[config.mk]
export PLATFORM = asap7
export DESIGN_NAME = bus_dest_decoder
export DESIGN_NICKNAME = d
export VERILOG_FILES = /design/src/rtl/cpu_bus_pkg.sv /design/src/rtl/bus_dest_decoder_onehot.sv /design/src/rtl/bus_dest_decoder.sv
export SDC_FILE = /design/constraint.sdc
export NUM_CORES = 1
export LEC_CHECK = 0
export BUFFER_PORTS_ARGS = -buffer_cell BUFx2_ASAP7_75t_R
export CORE_ASPECT_RATIO = 1.25
export CORE_MARGIN = 2
export CORE_UTILIZATION = 30
export CORNER = TC
export DETAILED_ROUTE_END_ITERATION = 16
export HOLD_SLACK_MARGIN = 15.0
export PLACE_DENSITY = 0.56
export SETUP_SLACK_MARGIN = 5.0
export SLEW_MARGIN = 20
export SYNTH_ARGS = -nofsm -noshare
export SYNTH_HDL_FRONTEND = slang
export SYNTH_SLANG_ARGS = --single-unit
[constraint.sdc]
# times in ps, capacitances in fF
create_clock -name clock -period 335 [get_ports clock]
set_input_delay 67 -clock clock [delete_from_list [all_inputs] [get_ports clock]]
set_output_delay 67 -clock clock [all_outputs]
set_load 2 [all_outputs]
[src/rtl/cpu_bus_pkg.sv]
// Shared bus code space for the source encoder and destination decoder.
// Holds code widths, named register codes and the decoder state type.
package cpu_bus_pkg;

    localparam int CODE_W   = 5;
    localparam int NUM_DEST = 24;
    localparam int PULSE_W  = 4;

    localparam logic [CODE_W-1:0] CODE_NONE   = 5'd0;
    localparam logic [CODE_W-1:0] CODE_R0     = 5'd1;
    localparam logic [CODE_W-1:0] CODE_R1     = 5'd2;
    localparam logic [CODE_W-1:0] CODE_R2     = 5'd3;
    localparam logic [CODE_W-1:0] CODE_R3     = 5'd4;
    localparam logic [CODE_W-1:0] CODE_R4     = 5'd5;
    localparam logic [CODE_W-1:0] CODE_R5     = 5'd6;
    localparam logic [CODE_W-1:0] CODE_R6     = 5'd7;
    localparam logic [CODE_W-1:0] CODE_R7     = 5'd8;
    localparam logic [CODE_W-1:0] CODE_R8     = 5'd9;
    localparam logic [CODE_W-1:0] CODE_R9     = 5'd10;
    localparam logic [CODE_W-1:0] CODE_R10    = 5'd11;
    localparam logic [CODE_W-1:0] CODE_R11    = 5'd12;
    localparam logic [CODE_W-1:0] CODE_R12    = 5'd13;
    localparam logic [CODE_W-1:0] CODE_R13    = 5'd14;
    localparam logic [CODE_W-1:0] CODE_R14    = 5'd15;
    localparam logic [CODE_W-1:0] CODE_R15    = 5'd16;
    localparam logic [CODE_W-1:0] CODE_HI     = 5'd17;
    localparam logic [CODE_W-1:0] CODE_LO     = 5'd18;
    localparam logic [CODE_W-1:0] CODE_ZHI    = 5'd19;
    localparam logic [CODE_W-1:0] CODE_ZLO    = 5'd20;
    localparam logic [CODE_W-1:0] CODE_PC     = 5'd21;
    localparam logic [CODE_W-1:0] CODE_MDR    = 5'd22;
    localparam logic [CODE_W-1:0] CODE_INPORT = 5'd23;
    localparam logic [CODE_W-1:0] CODE_C      = 5'd24;

    typedef enum logic {
        IDLE = 1'b0,
        LOAD = 1'b1
    } bus_state_t;

endpackage

[src/rtl/bus_dest_decoder_onehot.sv]
// Combinational destination code to one-hot load-enable decode,
// with flags for the "no destination" code and for in-range codes.
module dest_code_onehot #(
    parameter int CODE_W   = cpu_bus_pkg::CODE_W,
    parameter int NUM_DEST = cpu_bus_pkg::NUM_DEST
) (
    input  logic [CODE_W-1:0]   code,
    output logic [NUM_DEST-1:0] onehot,
    output logic                isLegal,
    output logic                isNone
);
    import cpu_bus_pkg::*;

    always_comb begin
        onehot = '0;
        for (int unsigned i = 0; i < NUM_DEST; i++) begin
            onehot[i] = (int'(code) == int'(i) + 1);
        end
    end

    assign isNone  = (code == '0);
    assign isLegal = !isNone && (int'(code) <= NUM_DEST);

endmodule

[src/rtl/bus_dest_decoder.sv]
// Bus destination decoder: valid/ready code in, timed one-hot register load pulses out.
// Optional DEST_SKID_EN adds a one-entry pending buffer for back-to-back pulses.
module bus_dest_decoder #(
    parameter int CODE_W    = cpu_bus_pkg::CODE_W,
    parameter int NUM_DEST  = cpu_bus_pkg::NUM_DEST,
    parameter int PULSE_LEN = 1
) (
    input  logic                clock,
    input  logic                clear,
    input  logic [CODE_W-1:0]   destCode,
    input  logic                destValid,
    output logic                destReady,
    output logic [NUM_DEST-1:0] loadEnable,
    output logic                busy,
    output logic                illegalCode,
    input  logic                errClear
);
    import cpu_bus_pkg::*;

    localparam logic [PULSE_W-1:0] CNT_LOAD = PULSE_W'(PULSE_LEN - 1);

    bus_state_t          state;
    logic [PULSE_W-1:0]  cnt;
    logic [NUM_DEST-1:0] le_q;
    logic                ill_q;

    logic [CODE_W-1:0]   dec_code;
    logic [NUM_DEST-1:0] dec_onehot;
    logic                dec_legal;
    logic                dec_none;
    logic                accept;
    logic                last_cycle;
    logic                take;

    assign accept     = destValid && destReady;
    assign last_cycle = (state == LOAD) && (cnt == '0);

    dest_code_onehot #(
        .CODE_W   (CODE_W),
        .NUM_DEST (NUM_DEST)
    ) u_decode (
        .code    (dec_code),
        .onehot  (dec_onehot),
        .isLegal (dec_legal),
        .isNone  (dec_none)
    );

`ifdef DEST_SKID_EN
    logic              pend_valid;
    logic [CODE_W-1:0] pend_code;

    assign destReady = !pend_valid;
    assign dec_code  = pend_valid ? pend_code : destCode;
    // The last LOAD cycle consumes the buffered code, or a same-cycle accept straight through.
    assign take      = (state == IDLE) ? accept : (last_cycle && (pend_valid || accept));

    always_ff @(posedge clock or negedge clear) begin
        if (!clear) begin
            pend_valid <= 1'b0;
            pend_code  <= '0;
        end else if ((state == LOAD) && !last_cycle && accept) begin
            pend_valid <= 1'b1;
            pend_code  <= destCode;
        end else if (last_cycle) begin
            pend_valid <= 1'b0;
        end
    end
`else
    assign destReady = (state == IDLE);
    assign dec_code  = destCode;
    assign take      = accept;
`endif

    always_ff @(posedge clock or negedge clear) begin
        if (!clear) begin
            state <= IDLE;
            cnt   <= '0;
            le_q  <= '0;
            ill_q <= 1'b0;
        end else begin
            if (errClear) begin
                ill_q <= 1'b0;
            end
            if (take && !dec_legal && !dec_none) begin
                ill_q <= 1'b1;
            end

            if (take && dec_legal) begin
                state <= LOAD;
                le_q  <= dec_onehot;
                cnt   <= CNT_LOAD;
            end else if (last_cycle) begin
                state <= IDLE;
                le_q  <= '0;
                cnt   <= '0;
            end else if (state == LOAD) begin
                cnt <= cnt - 1'b1;
            end
        end
    end

    assign loadEnable  = le_q;
    assign busy        = (state == LOAD);
    assign illegalCode = ill_q;

endmodule

# Word level (Yosys, flattened, before mapping)
# Index checks and enable logic that the tools add are counted.
# word_totals
input_bits	9
wordCells	53
register_bits	30
out_inout_bits	27
# op_classes
addsub	1
n_mux	9
n_reduce_logical	13
bitwise	1
n_lt_le_gt_ge	1
eq_ne	24
# op_table
op	n
== test 5 bit (second input constant)	16
2-to-1 mux 24 bit	2
== test 5 x 4 -> 1 bit (second input constant)	5
2-to-1 mux 4 bit	3
== test 5 x 3 -> 1 bit (second input constant)	2
logical AND 1 bit	6
== test 5 x 2 -> 1 bit (second input constant)	1
less-or-equal comparator 5 bit (second input constant)	1
logical NOT 5 bit	1
logical NOT 4 bit	1
2-to-1 mux 1 bit	4
nonzero test 2 bit	2
subtractor 4 x 1 -> 4 bit (second input constant)	1
nonzero test 3 bit	1
logical NOT 1 bit	2
inverter 1 bit	1

# Depth between registers and ports, before layout
# Gate-level depths: netlist (run 1).
# logic_depth
depth_word	7
mapped_depth	6
depth_no_buf	4

# Modules after synthesis
# Synthesis (run 1) repeated with hierarchy kept, for this count alone.
# unflattened
hier_cells	178
hier_area_um2	27.935
# modules_own_cells
mod	n_inst	area_each_um2	seq_area_each_um2	cells_per_inst
bus_dest_decoder	1	21.360	11.372	137
dest_code_onehot	1	6.576	0.000	41

# Least setup slack after synthesis (run 1)
# OpenSTA, ideal clock, no wires.
# synth_path
path_kind	input -> register
start	input destCode[3]
end	register le_q[10], in the netlist loadEnable[10]
required_time_ps	314.1
cell_stages	6
path_slack_ps	69.1
n_path_buf	2
setup_time_ps	20.9
arrival_time_ps	245.0
path_cell_list	BUFx2 OR5x1 OA211x2 NOR2x2 BUFx6f AO32x2
# synth_via
elab_chain_cells	5
word_cells_on_any_way	8
classes_between	order compare (1); eq/ne (1); mux (1); reduce/logical (5)
# synth_lines
item	line_no	rtl
from (decl)	bus_dest_decoder.sv:10	input logic [CODE_W-1:0] destCode,
branches (longest 5 deep; another with less-or-equal comparator 5 bit)	--	
to (signal assigned)	bus_dest_decoder.sv:90	le_q <= dec_onehot;
to (decl)	bus_dest_decoder.sv:24	logic [NUM_DEST-1:0] le_q;
# Parallel ways; which one is timed is not known.
# A chain may end at the register's enable or synchronous reset.

# Worst setup path after layout (run 1)
# layout_path
start	register state, in the netlist busy
end	register le_q[6], in the netlist loadEnable[6]
# layout_via
elab_chain_cells	4
word_cells_on_any_way	6
classes_between	mux (1); bitwise (1); reduce/logical (4)
# layout_lines
item	line_no	rtl
from (decl)	bus_dest_decoder.sv:22	bus_state_t state;
from (signal assigned)	bus_dest_decoder.sv:76	state <= IDLE;
from (signal assigned)	bus_dest_decoder.sv:89	state <= LOAD;
from (signal assigned)	bus_dest_decoder.sv:93	state <= IDLE;
inverter 1 bit	bus_dest_decoder.sv:69	assign destReady = (state == IDLE);
logical AND 1 bit	bus_dest_decoder.sv:35	assign accept = destValid && destReady;
logical AND 1 bit	bus_dest_decoder.sv:88	if (take && dec_legal) begin
2-to-1 mux 24 bit or nonzero test 2 bit (tied branches)	--	
# Several ways; a longest one is shown, not always the timed one.

==> impl_metrics.json, run 1 <==
{
  "critPathSlowestCell": "DFFASRHQNx1",
  "grt_max_degree": 31,
  "ir_worst_vdd_mv": 1.95,
  "status": "completed",
  "path_buf_inv": 0,
  "period_needed_ps": 287,
  "vias_per_cell": 5.58,
  "core_sq_um": 65.0,
  "numCtsBuffers": 5,
  "antennaDiodeCount": 0,
  "comb_power_share_pct": 33.5,
  "worst_pin_slew_ps": 133,
  "grt_use_total_pct": 3.62,
  "power_w": 0.000243,
  "synth.distinct_cells": 26,
  "fmax_mhz": 3490,
  "cp_top_family": "flip-flops",
  "p_int_w": 0.000146,
  "synth_largest_area_cell": "DFFASRHQNx1",
  "fin_crit_sh_pct": 85.6,
  "syn-instance-count": 129,
  "final_nets": 204,
  "crit_required_ps": 367,
  "hold_class": "in2async",
  "drt-initial-drc-count": 45,
  "cp_slowest_stage_delay_ps": 93,
  "fin_setup_tns_ps": 0,
  "cts_hold_buffers": 0,
  "synth_ff_type": "DFFASRHQNx1",
  "finClkSkew_ps": 4.00,
  "die_x_um": 11.4,
  "cts_tree": "done",
  "finalSetupViolations": 0,
  "dpl.hpwl_um": 336,
  "num_vias": 1463,
  "syn_avg_cell_area_sq_um": 0.159,
  "grt_pass1_wl_um": 683,
  "layout-area-overhead-vs-synth_pct": 28.9,
  "critical_path_class": "reg2reg",
  "critPathMaxFanout": 24,
  "grt_pass1_vias": 1322,
  "start_kind": "flop",
  "slew_headroom_pct": 58.3,
  "clockBufferDepth": 2,
  "ys_ff_latch": 30,
  "drc_errors": 0,
  "nFillCells": 352,
  "clock_latency_ps": 50,
  "syn_area_sq_um": 20.5,
  "finalMaxSlewViolations": 0,
  "drive_above_1_share_pct": 40.3,
  "p_sw_share_pct": 40.0,
  "switchingPower_w": 0.0000970,
  "wl_per_cell_um": 1.69,
  "clock_sinks": 30,
  "finalHoldViolCount": 0,
  "ys_seq_area_share_pct": 55.6,
  "drtPass1Iterations": 2,
  "io_buffers": 35,
  "clockRootBuffer": "BUFx2",
  "cts_resized": 0,
  "crit_arrival_ps": 319,
  "power_density_nw_per_um2": 9200,
  "gp_congestion": 0.536,
  "synthTopCellsByArea": "DFFASRHQNx1 56%, AO32x2 12%, INVx1 6.6%",
  "p_seq_share_pct": 35.3,
  "clkPwrFrac_pct": 31.2,
  "clk_pin_slew_ps": 30,
  "end_kind": "flop",
  "ys_top_cells_by_count": "31 x INVx1, 30 x DFFASRHQNx1, 19 x AO32x2, 7 x AND2x2, 5 x AO32x1",
  "ioPinCount": 36,
  "maxCapViolations": 0,
  "ys_async_sr_fraction_pct": 100,
  "yosysTopAreaCellShare_pct": 55.6,
  "rsz0062_at_grt": "no",
  "die_h_um": 13.2,
  "initial_core_util_pct": 31.5,
  "synth.most_common_cell": "INVx1",
  "yosys_warnings": 1,
  "wirelength_um": 442,
  "p_leak_nw": 17.3,
  "cts_setup_buffers": 0,
  "overflow": 0,
  "htreeDepth": 2,
  "row_count": 33,
  "dieArea_sq_um": 151,
  "ant_nets": 0,
  "crit_chain": "AND2x2 -> OA211x2 -> NOR2x2 -> AO32x2"
}
## final timing paths
kind | cells after the start | startpoint | slack [ps] | endpoint
max | 4 | busy$_DFFE_PN0P_ | 48 | loadEnable[6]$_DFFE_PN0P_
min | 1 | clear | 34 | loadEnable[23]$_DFFE_PN0P_
max reg2reg | 4 | busy$_DFFE_PN0P_ | 48 | loadEnable[6]$_DFFE_PN0P_
min reg2reg | 2 | illegalCode$_DFFE_PN0P_ | 67 | illegalCode$_DFFE_PN0P_
max in group asynchronous | 1 | clear | 268 | illegalCode$_DFFE_PN0P_
min in group clock | 3 | errClear | 36 | illegalCode$_DFFE_PN0P_
## worst reg2reg max path, delay by kind of cell, from the launching register on
kind               cells  stage delay [ps]
AOI/OAI and AO/OA      2               95
DFF                    1               93
and+or+nand+nor        2               82
## power groups by stage
stage | clock network, W | registers [W] | logic (W)
after detailed placement | 0 | 0.0000877 | 0.0000828
after floorplan | 0 | 0.0000841 | 0.0000769
after global placement | 0 | 0.0000878 | 0.0000823
after global routing | 0.0000806 | 0.0000861 | 0.0000859
final | 0.0000757 | 0.0000856 | 0.0000813
after CTS | 0.0000772 | 0.0000856 | 0.0000828
## metal layers
layer  track usage [%]  routed length [um]  vias to the layer above
M1                   -                   -                      547
M2                7.55                 171                      826
M3                6.80                 206                       73
M4                2.32                  49                       17
M5                1.17                  14                        0
M6                   0                   0                        0
M7                   0                   0                        -
## kinds of logic after synthesis
kind of cell           synth area share (%)
buffers and inverters                  10.5
AOI/OAI and AO/OA                      20.7
other                                 0.214
and+or+nand+nor                        12.9
DFF                                    55.6
## cells in the final DEF, fill, tap and decap left out, drive strengths merged
| master | Yosys | final |
|---|---|---|
| AO21 | 1 | 1 |
| OR2 | 1 | 1 |
| AOI211 | 1 | 1 |
| AND5 | 1 | 1 |
| AO32 | 24 | 24 |
| OAI22 | 1 | 1 |
| NAND2 | 4 | 4 |
| OR3 | 2 | 2 |
| DFFASRHQN | 30 | 30 |
| INV | 32 | 32 |
| NOR3 | 1 | 1 |
| TIEHI | 1 | 30 |
| OA211 | 1 | 1 |
| OAI21 | 1 | 1 |
| AND3 | 4 | 4 |
| AOI21 | 1 | 1 |
| NOR2 | 5 | 5 |
| BUF | 6 | 44 |
| AND2 | 7 | 7 |
| OA21 | 4 | 4 |
| OR5 | 1 | 1 |
## sequential cells by signal (all words and copies together), names as in the netlist
name / cells
loadEnable: 24
cnt: 4
busy: 1
illegalCode: 1
## through the flow
stage               utilization [%]  hold WS (ps)  instances  area, sq um  setup slack [ps]
floorplan                         -          45.8        158         21.7              69.1
global placement               39.3          68.3        254         25.5              38.5
detailed placement             39.3          68.3        254         25.5              35.9
CTS                            40.6          34.9        262         26.4              50.7
global route                   40.6          33.4        262         26.4              42.0
finish                         40.6          33.9        262         26.4              48.2
## final cells by class
| cell class | count | area [sq um] | share of cell area [%] |
|---|---|---|---|
| tie cells | 30 | 1.31 | 4.98 |
| multi-input cells | 60 | 6.88 | 26.1 |
| inverters | 32 | 1.41 | 5.37 |
| repair buffers | 36 | 2.64 | 10.0 |
| flip-flops and latches | 30 | 11.4 | 43.1 |
| clock buffers | 8 | 0.816 | 3.10 |
| well taps | 66 | 1.92 | 7.30 |
Note: power is estimated with default switching activity, not from simulation.
==> run 2, diff against run 1 <==
Settings changed: CTS_BUF_LIST from default to BUFx4_ASAP7_75t_R BUFx8_ASAP7_75t_R.
==> run 2 against run 1 <==
  * First-iteration DRC count shrank 22%
  * Die area unchanged
  * Via count is 0.21% higher
  * Critical endpoint unchanged
==> impl_metrics.json, run 2 (synthesis gave the netlist of run 1 again) <==
{
  "status": "completed",
  "critical_path_class": "reg2reg",
  "clockBufferDepth": 2,
  "overflow": 0,
  "crit_required_ps": 371,
  "clock_latency_ps": 54,
  "wl_m2_um": 173,
  "initial_core_util_pct": 31.5,
  "power_density_nw_per_um2": 9300,
  "die_h_um": 13.2,
  "layout-area-overhead-vs-synth_pct": 29.0,
  "die_x_um": 11.4,
  "clockRootBuffer": "BUFx4",
  "final_common_cell": "BUFx2",
  "maxCapViolations": 0,
  "wirelength_um": 445,
  "wl_per_cell_um": 1.70,
  "post_layout_nonfiller_instances": 262,
  "finalSetupViolations": 0,
  "numCtsBuffers": 5,
  "crit_chain": "AND2x2 -> OA211x2 -> NOR2x2 -> AO32x2",
  "gp_congestion": 0.536,
  "end_kind": "flop",
  "wl_m4_um": 48,
  "finalHoldViolCount": 0,
  "fin_setup_tns_ps": 0,
  "wl_m3_um": 209,
  "cts_setup_buffers": 0,
  "drive_above_1_share_pct": 40.3,
  "cts_resized": 0,
  "finalMaxSlewViolations": 0,
  "cts_tree": "done",
  "start_kind": "flop",
  "drtPass1Iterations": 2,
  "antennaDiodeCount": 0,
  "critPathSlowestCell": "DFFASRHQNx1",
  "p_leak_nw": 17.3,
  "grt_pass1_wl_um": 685,
  "grt_pass1_vias": 1326,
  "cts_hold_buffers": 0,
  "htreeDepth": 2,
  "clock_sinks": 30,
  "grt_use_total_pct": 3.64,
  "dpl.cell_count": 254,
  "critPathMaxFanout": 24,
  "fin_crit_sh_pct": 84.7,
  "ant_nets": 0,
  "dpl.hpwl_um": 336,
  "worst_pin_slew_ps": 132,
  "cp_slowest_stage_delay_ps": 90,
  "drt-initial-drc-count": 35,
  "fmax_mhz": 3520,
  "layout_common_cells": "35 x BUFx2, 31 x INVx1, 30 x DFFASRHQNx1, 30 x TIEHIx1, 19 x AO32x2",
  "ioPinCount": 36,
  "slew_headroom_pct": 58.8,
  "core_sq_um": 65.0,
  "vias_per_cell": 5.60,
  "dieArea_sq_um": 151,
  "ir_worst_vdd_mv": 2.42,
  "row_count": 33,
  "largest_reg_flops": 24,
  "finClkSkew_ps": 2.72,
  "nFillCells": 349,
  "hold_class": "in2async",
  "period_needed_ps": 284,
  "rsz0062_at_grt": "no",
  "final_nets": 204,
  "io_buffers": 35,
  "clk_pin_slew_ps": 19,
  "drc_errors": 0,
  "grt_max_degree": 31,
  "crit_arrival_ps": 320,
  "num_vias": 1466
}
## run 2: routing by layer
metal,GRT usage [%],up-vias,share of wire (%)
M2,7.55,824,39
M6,0,0,0
M5,1.25,0,3.1
M3,6.82,76,47
M7,0,-,0
M1,-,547,-
M4,2.32,19,11
## run 2: cell type report
class / count / area (sq um) / share of cell area (%)
Clock inverter: 1 / 0.0583 / 0.221
Tap cell: 66 / 1.92 / 7.29
Sequential cell: 30 / 11.4 / 43.1
Timing Repair Buffer: 36 / 2.64 / 10.0
Tie cell: 30 / 1.31 / 4.97
Inverter: 32 / 1.41 / 5.36
Multi-Input combinational cell: 60 / 6.88 / 26.1
Clock buffer: 7 / 0.787 / 2.98
## run 2: where the power goes
part           switching [W]  leakage [nW]  internal (W)
clock              0.0000356          1.01     0.0000428
sequential        0.00000983          4.31     0.0000761
combinational      0.0000517          12.0     0.0000294
## run 2: final timing paths
kind,startpoint,end,slack (ps),depth (start not counted)
setup / recovery,busy$_DFFE_PN0P_,loadEnable[6]$_DFFE_PN0P_,51,4
max in group asynchronous,clear,cnt[1]$_DFFE_PN0P_,273,1
min in group clock,errClear,illegalCode$_DFFE_PN0P_,35,3
setup reg to reg,busy$_DFFE_PN0P_,loadEnable[6]$_DFFE_PN0P_,51,4
hold / removal,clear,loadEnable[20]$_DFFE_PN0P_,33,1
hold reg to reg,illegalCode$_DFFE_PN0P_,illegalCode$_DFFE_PN0P_,68,2
## run 2: per-stage QoR
| step | hold slack [ps] | instance area, sq um | utilization, % | worst slack [ps] | power (W) |
|---|---|---|---|---|---|
| 2_1_floorplan | 45.8 | 21.7 | - | 69.1 | 0.000161 |
| 6_report | 33.0 | 26.4 | 40.6 | 51.1 | 0.000245 |
| 3_5_place_dp | 68.3 | 25.5 | 39.3 | 35.9 | 0.000171 |
| 4_1_cts | 34.0 | 26.4 | 40.6 | 53.2 | 0.000248 |
| 3_3_place_gp | 68.3 | 25.5 | 39.3 | 38.5 | 0.000170 |
| 5_1_grt | 33.2 | 26.4 | 40.6 | 44.7 | 0.000256 |
## run 2: critical path, delay by kind of cell (launching register included)
kind / cells / cell delay [ps]
DFF: 1 / 90
and+or+nand+nor: 2 / 80
AOI/OAI and AO/OA: 2 / 90
==> run 3, diff against run 2 <==
Settings changed: ABC_AREA from default to 1, PLACE_DENSITY 0.56 to 0.57.
Clock period 335 ps to 230 ps, I/O delays scaled along.
==> run 3 against run 2 <==
  * Worst setup slack lost 44 ps
  * Non-clock buffer count increased by 32
  * Fmax increased by 27%
  * Global-route usage is 0.070 points lower
  * Synthesized cell count rose by 26%
  * Total power increased by 110%
  * Clock skew is essentially flat
  * Sequential share of layout area fell by 9.2 points
  * Design area rose by 27%
  * Combinational power grew to 3.3 times the previous value
  * Count of clock-buffer cells in the layout did not move
==> impl_metrics.json, run 3 <==
{
  "wl_m4_um": 36,
  "start_kind": "flop",
  "clkPwrFrac_pct": 21.9,
  "cp-startpoint": "busy$_DFFE_PN0P_",
  "clock_latency_ps": 53,
  "gp_congestion": 0.520,
  "clockBufferDepth": 2,
  "core_sq_um": 77.2,
  "finalMaxSlewViolations": 0,
  "worst_pin_slew_ps": 133,
  "cts_tree": "done",
  "die_x_um": 12.0,
  "comb_power_share_pct": 51.4,
  "ys_top_cells_by_count": "37 x INVx1, 30 x DFFASRHQNx1, 23 x OAI21x1, 18 x NAND2x1, 12 x NAND3x1",
  "ir_worst_vdd_mv": 5.24,
  "synth.most_common_cell": "INVx1",
  "htreeDepth": 2,
  "final_nets": 274,
  "rsz0062_at_grt": "yes",
  "ant_nets": 0,
  "row_count": 36,
  "power_density_nw_per_um2": 15500,
  "numCtsBuffers": 5,
  "synthTopCellsByArea": "DFFASRHQNx1 47%, OAI21x1 11%, NAND3x1 8.0%",
  "drc_errors": 0,
  "num_vias": 1649,
  "switchingPower_w": 0.000216,
  "p_sw_share_pct": 41.6,
  "finalHoldViolCount": 0,
  "multi_input_comb_area_sq_um": 10.4,
  "place_area_sq_um": 31.5,
  "synth.distinct_cells": 26,
  "rr_startpoint": "busy$_DFFE_PN0P_",
  "syn_area_sq_um": 24.0,
  "dpl.hpwl_um": 384,
  "die_h_um": 14.0,
  "layout_common_cells": "37 x BUFx2, 35 x INVx1, 30 x DFFASRHQNx1, 30 x TIEHIx1, 27 x BUFx3",
  "fin_setup_tns_ps": 0,
  "crit_required_ps": 266,
  "ff_latch_area_sq_um": 11.4,
  "stdcell_area_sq_um": 33.6,
  "ys_async_sr_fraction_pct": 100,
  "syn-instance-count": 163,
  "grt_pass1_wl_um": 778,
  "initial_core_util_pct": 31.1,
  "grt_pass1_vias": 1560,
  "layout-area-overhead-vs-synth_pct": 39.9,
  "end_kind": "flop",
  "critPathMaxFanout": 8,
  "clockRootBuffer": "BUFx4",
  "fmax_mhz": 4490,
  "ys_seq_area_share_pct": 47.4,
  "synth_ff_type": "DFFASRHQNx1",
  "wl_m3_um": 236,
  "p_seq_share_pct": 26.7,
  "final_common_cell": "BUFx2",
  "fin_crit_sh_pct": 96.8,
  "antennaDiodeCount": 0,
  "vias_per_cell": 4.88,
  "finalSetupViolations": 0,
  "period_needed_ps": 223,
  "drt-initial-drc-count": 26,
  "ioPinCount": 36,
  "syn_avg_cell_area_sq_um": 0.147,
  "slew_headroom_pct": 58.4,
  "crit_arrival_ps": 258,
  "wl_per_cell_um": 1.41,
  "drtPass1Iterations": 2,
  "p_leak_nw": 24.8,
  "largest_reg_flops": 24,
  "status": "completed",
  "whs_ps": 24.3,
  "nFillCells": 441,
  "ys_ff_latch": 30,
  "wl_m2_um": 185,
  "maxCapViolations": 0,
  "io_buffers": 35,
  "p_int_w": 0.000303,
  "grt_use_total_pct": 3.57,
  "clock_sinks": 30,
  "synth_largest_area_cell": "DFFASRHQNx1",
  "critical_path_class": "reg2reg",
  "overflow": 0,
  "drive_above_1_share_pct": 37.2,
  "wirelength_um": 477,
  "hold_class": "in2async",
  "finClkSkew_ps": 2.73,
  "yosys_warnings": 1,
  "grt_max_degree": 31,
  "yosysTopAreaCellShare_pct": 47.4,
  "dieArea_sq_um": 168,
  "clk_pin_slew_ps": 20,
  "power_w": 0.000520
}
[run 3: cell types whose count changed after synthesis, moves of 3 or more]
cell / change
NAND3x1: +12
AO32x1: -5
AO32x2: -19
BUFx6f: -4
OR5x1: +3
NAND2x1: +14
AND2x2: +3
INVx1: +6
OAI21x1: +22
OA21x2: -4
[run 3: worst max-delay path: stages, from the launching register on]
cell	delay [ps]
DFFASRHQNx1	61
BUFx3	23
NAND2x2	12
BUFx6f	21
INVx2	8
AND3x1	27
BUFx6f	23
NAND3x1	12
NAND2x1	14
[run 3: repair_timing]
| action | in CTS | in global routing |
|---|---|---|
| hold endpoints to repair | 13 | 0 |
| pin swaps | 0 | 5 |
| gates resized for setup | 3 | 5 |
| gates cloned | 0 | 1 |
| hold buffers | 3 | 0 |
| endpoints found under the setup margin | 2 | 28 |
| setup buffers | 1 | 7 |
[run 3: cells by family after synthesis]
group,count (synthesis),synth area share [%]
other cells,1,0.182
xor+xnor,2,1.34
flops,30,47.4
simple gates,58,27.5
compound gates,30,14.3
buf+inv,42,9.30
[run 3: routing by layer]
| layer | part of all wire [%] | GRT usage [%] |
|---|---|---|
| M2 | 39 | 7.51 |
| M4 | 7.5 | 1.67 |
| M7 | 0 | 0 |
| M5 | 3.8 | 1.26 |
| M6 | 0 | 0 |
| M3 | 49 | 7.00 |
[run 3: path summary, 6_finish.rpt]
check	to	slack (ps)	depth (start not counted)
worst max-delay path	loadEnable[16]$_DFFE_PN0P_	7	8
worst min-delay path	loadEnable[5]$_DFFE_PN0P_	24	2
worst max register to register	loadEnable[16]$_DFFE_PN0P_	7	8
worst min register to register	loadEnable[20]$_DFFE_PN0P_	56	1
max in group asynchronous	loadEnable[2]$_DFFE_PN0P_	172	2
min in group clock	loadEnable[19]$_DFFE_PN0P_	29	3
[run 3: power by group through the flow]
stage	combinational, W	sequential, W	clock (W)
global route	0.000282	0.000140	0.000121
global placement	0.000220	0.000143	0
CTS	0.000230	0.000139	0.000117
detailed placement	0.000220	0.000144	0
floorplan	0.000160	0.000149	0
finish	0.000267	0.000139	0.000114
[run 3: stage by stage]
| stage | setup slack, ps | cells | util [%] |
|---|---|---|---|
| detailed placement | -2.98 | 318 | 40.8 |
| CTS | 4.70 | 330 | 42.4 |
| global route | 1.49 | 338 | 43.5 |
| finish | 7.35 | 338 | 43.5 |
| floorplan | -49.1 | 192 | - |
| global placement | -3.07 | 318 | 40.8 |
[run 3: cell type report]
type	count	area share [%]
Sequential cell	30	33.9
Multi-Input combinational cell	90	31.0
Timing Repair Buffer	68	16.7
Tap cell	72	6.26
Inverter	39	5.43
Tie cell	30	3.91
Clock buffer	7	2.35
Timing Repair inverter	1	0.261
Clock inverter	1	0.174
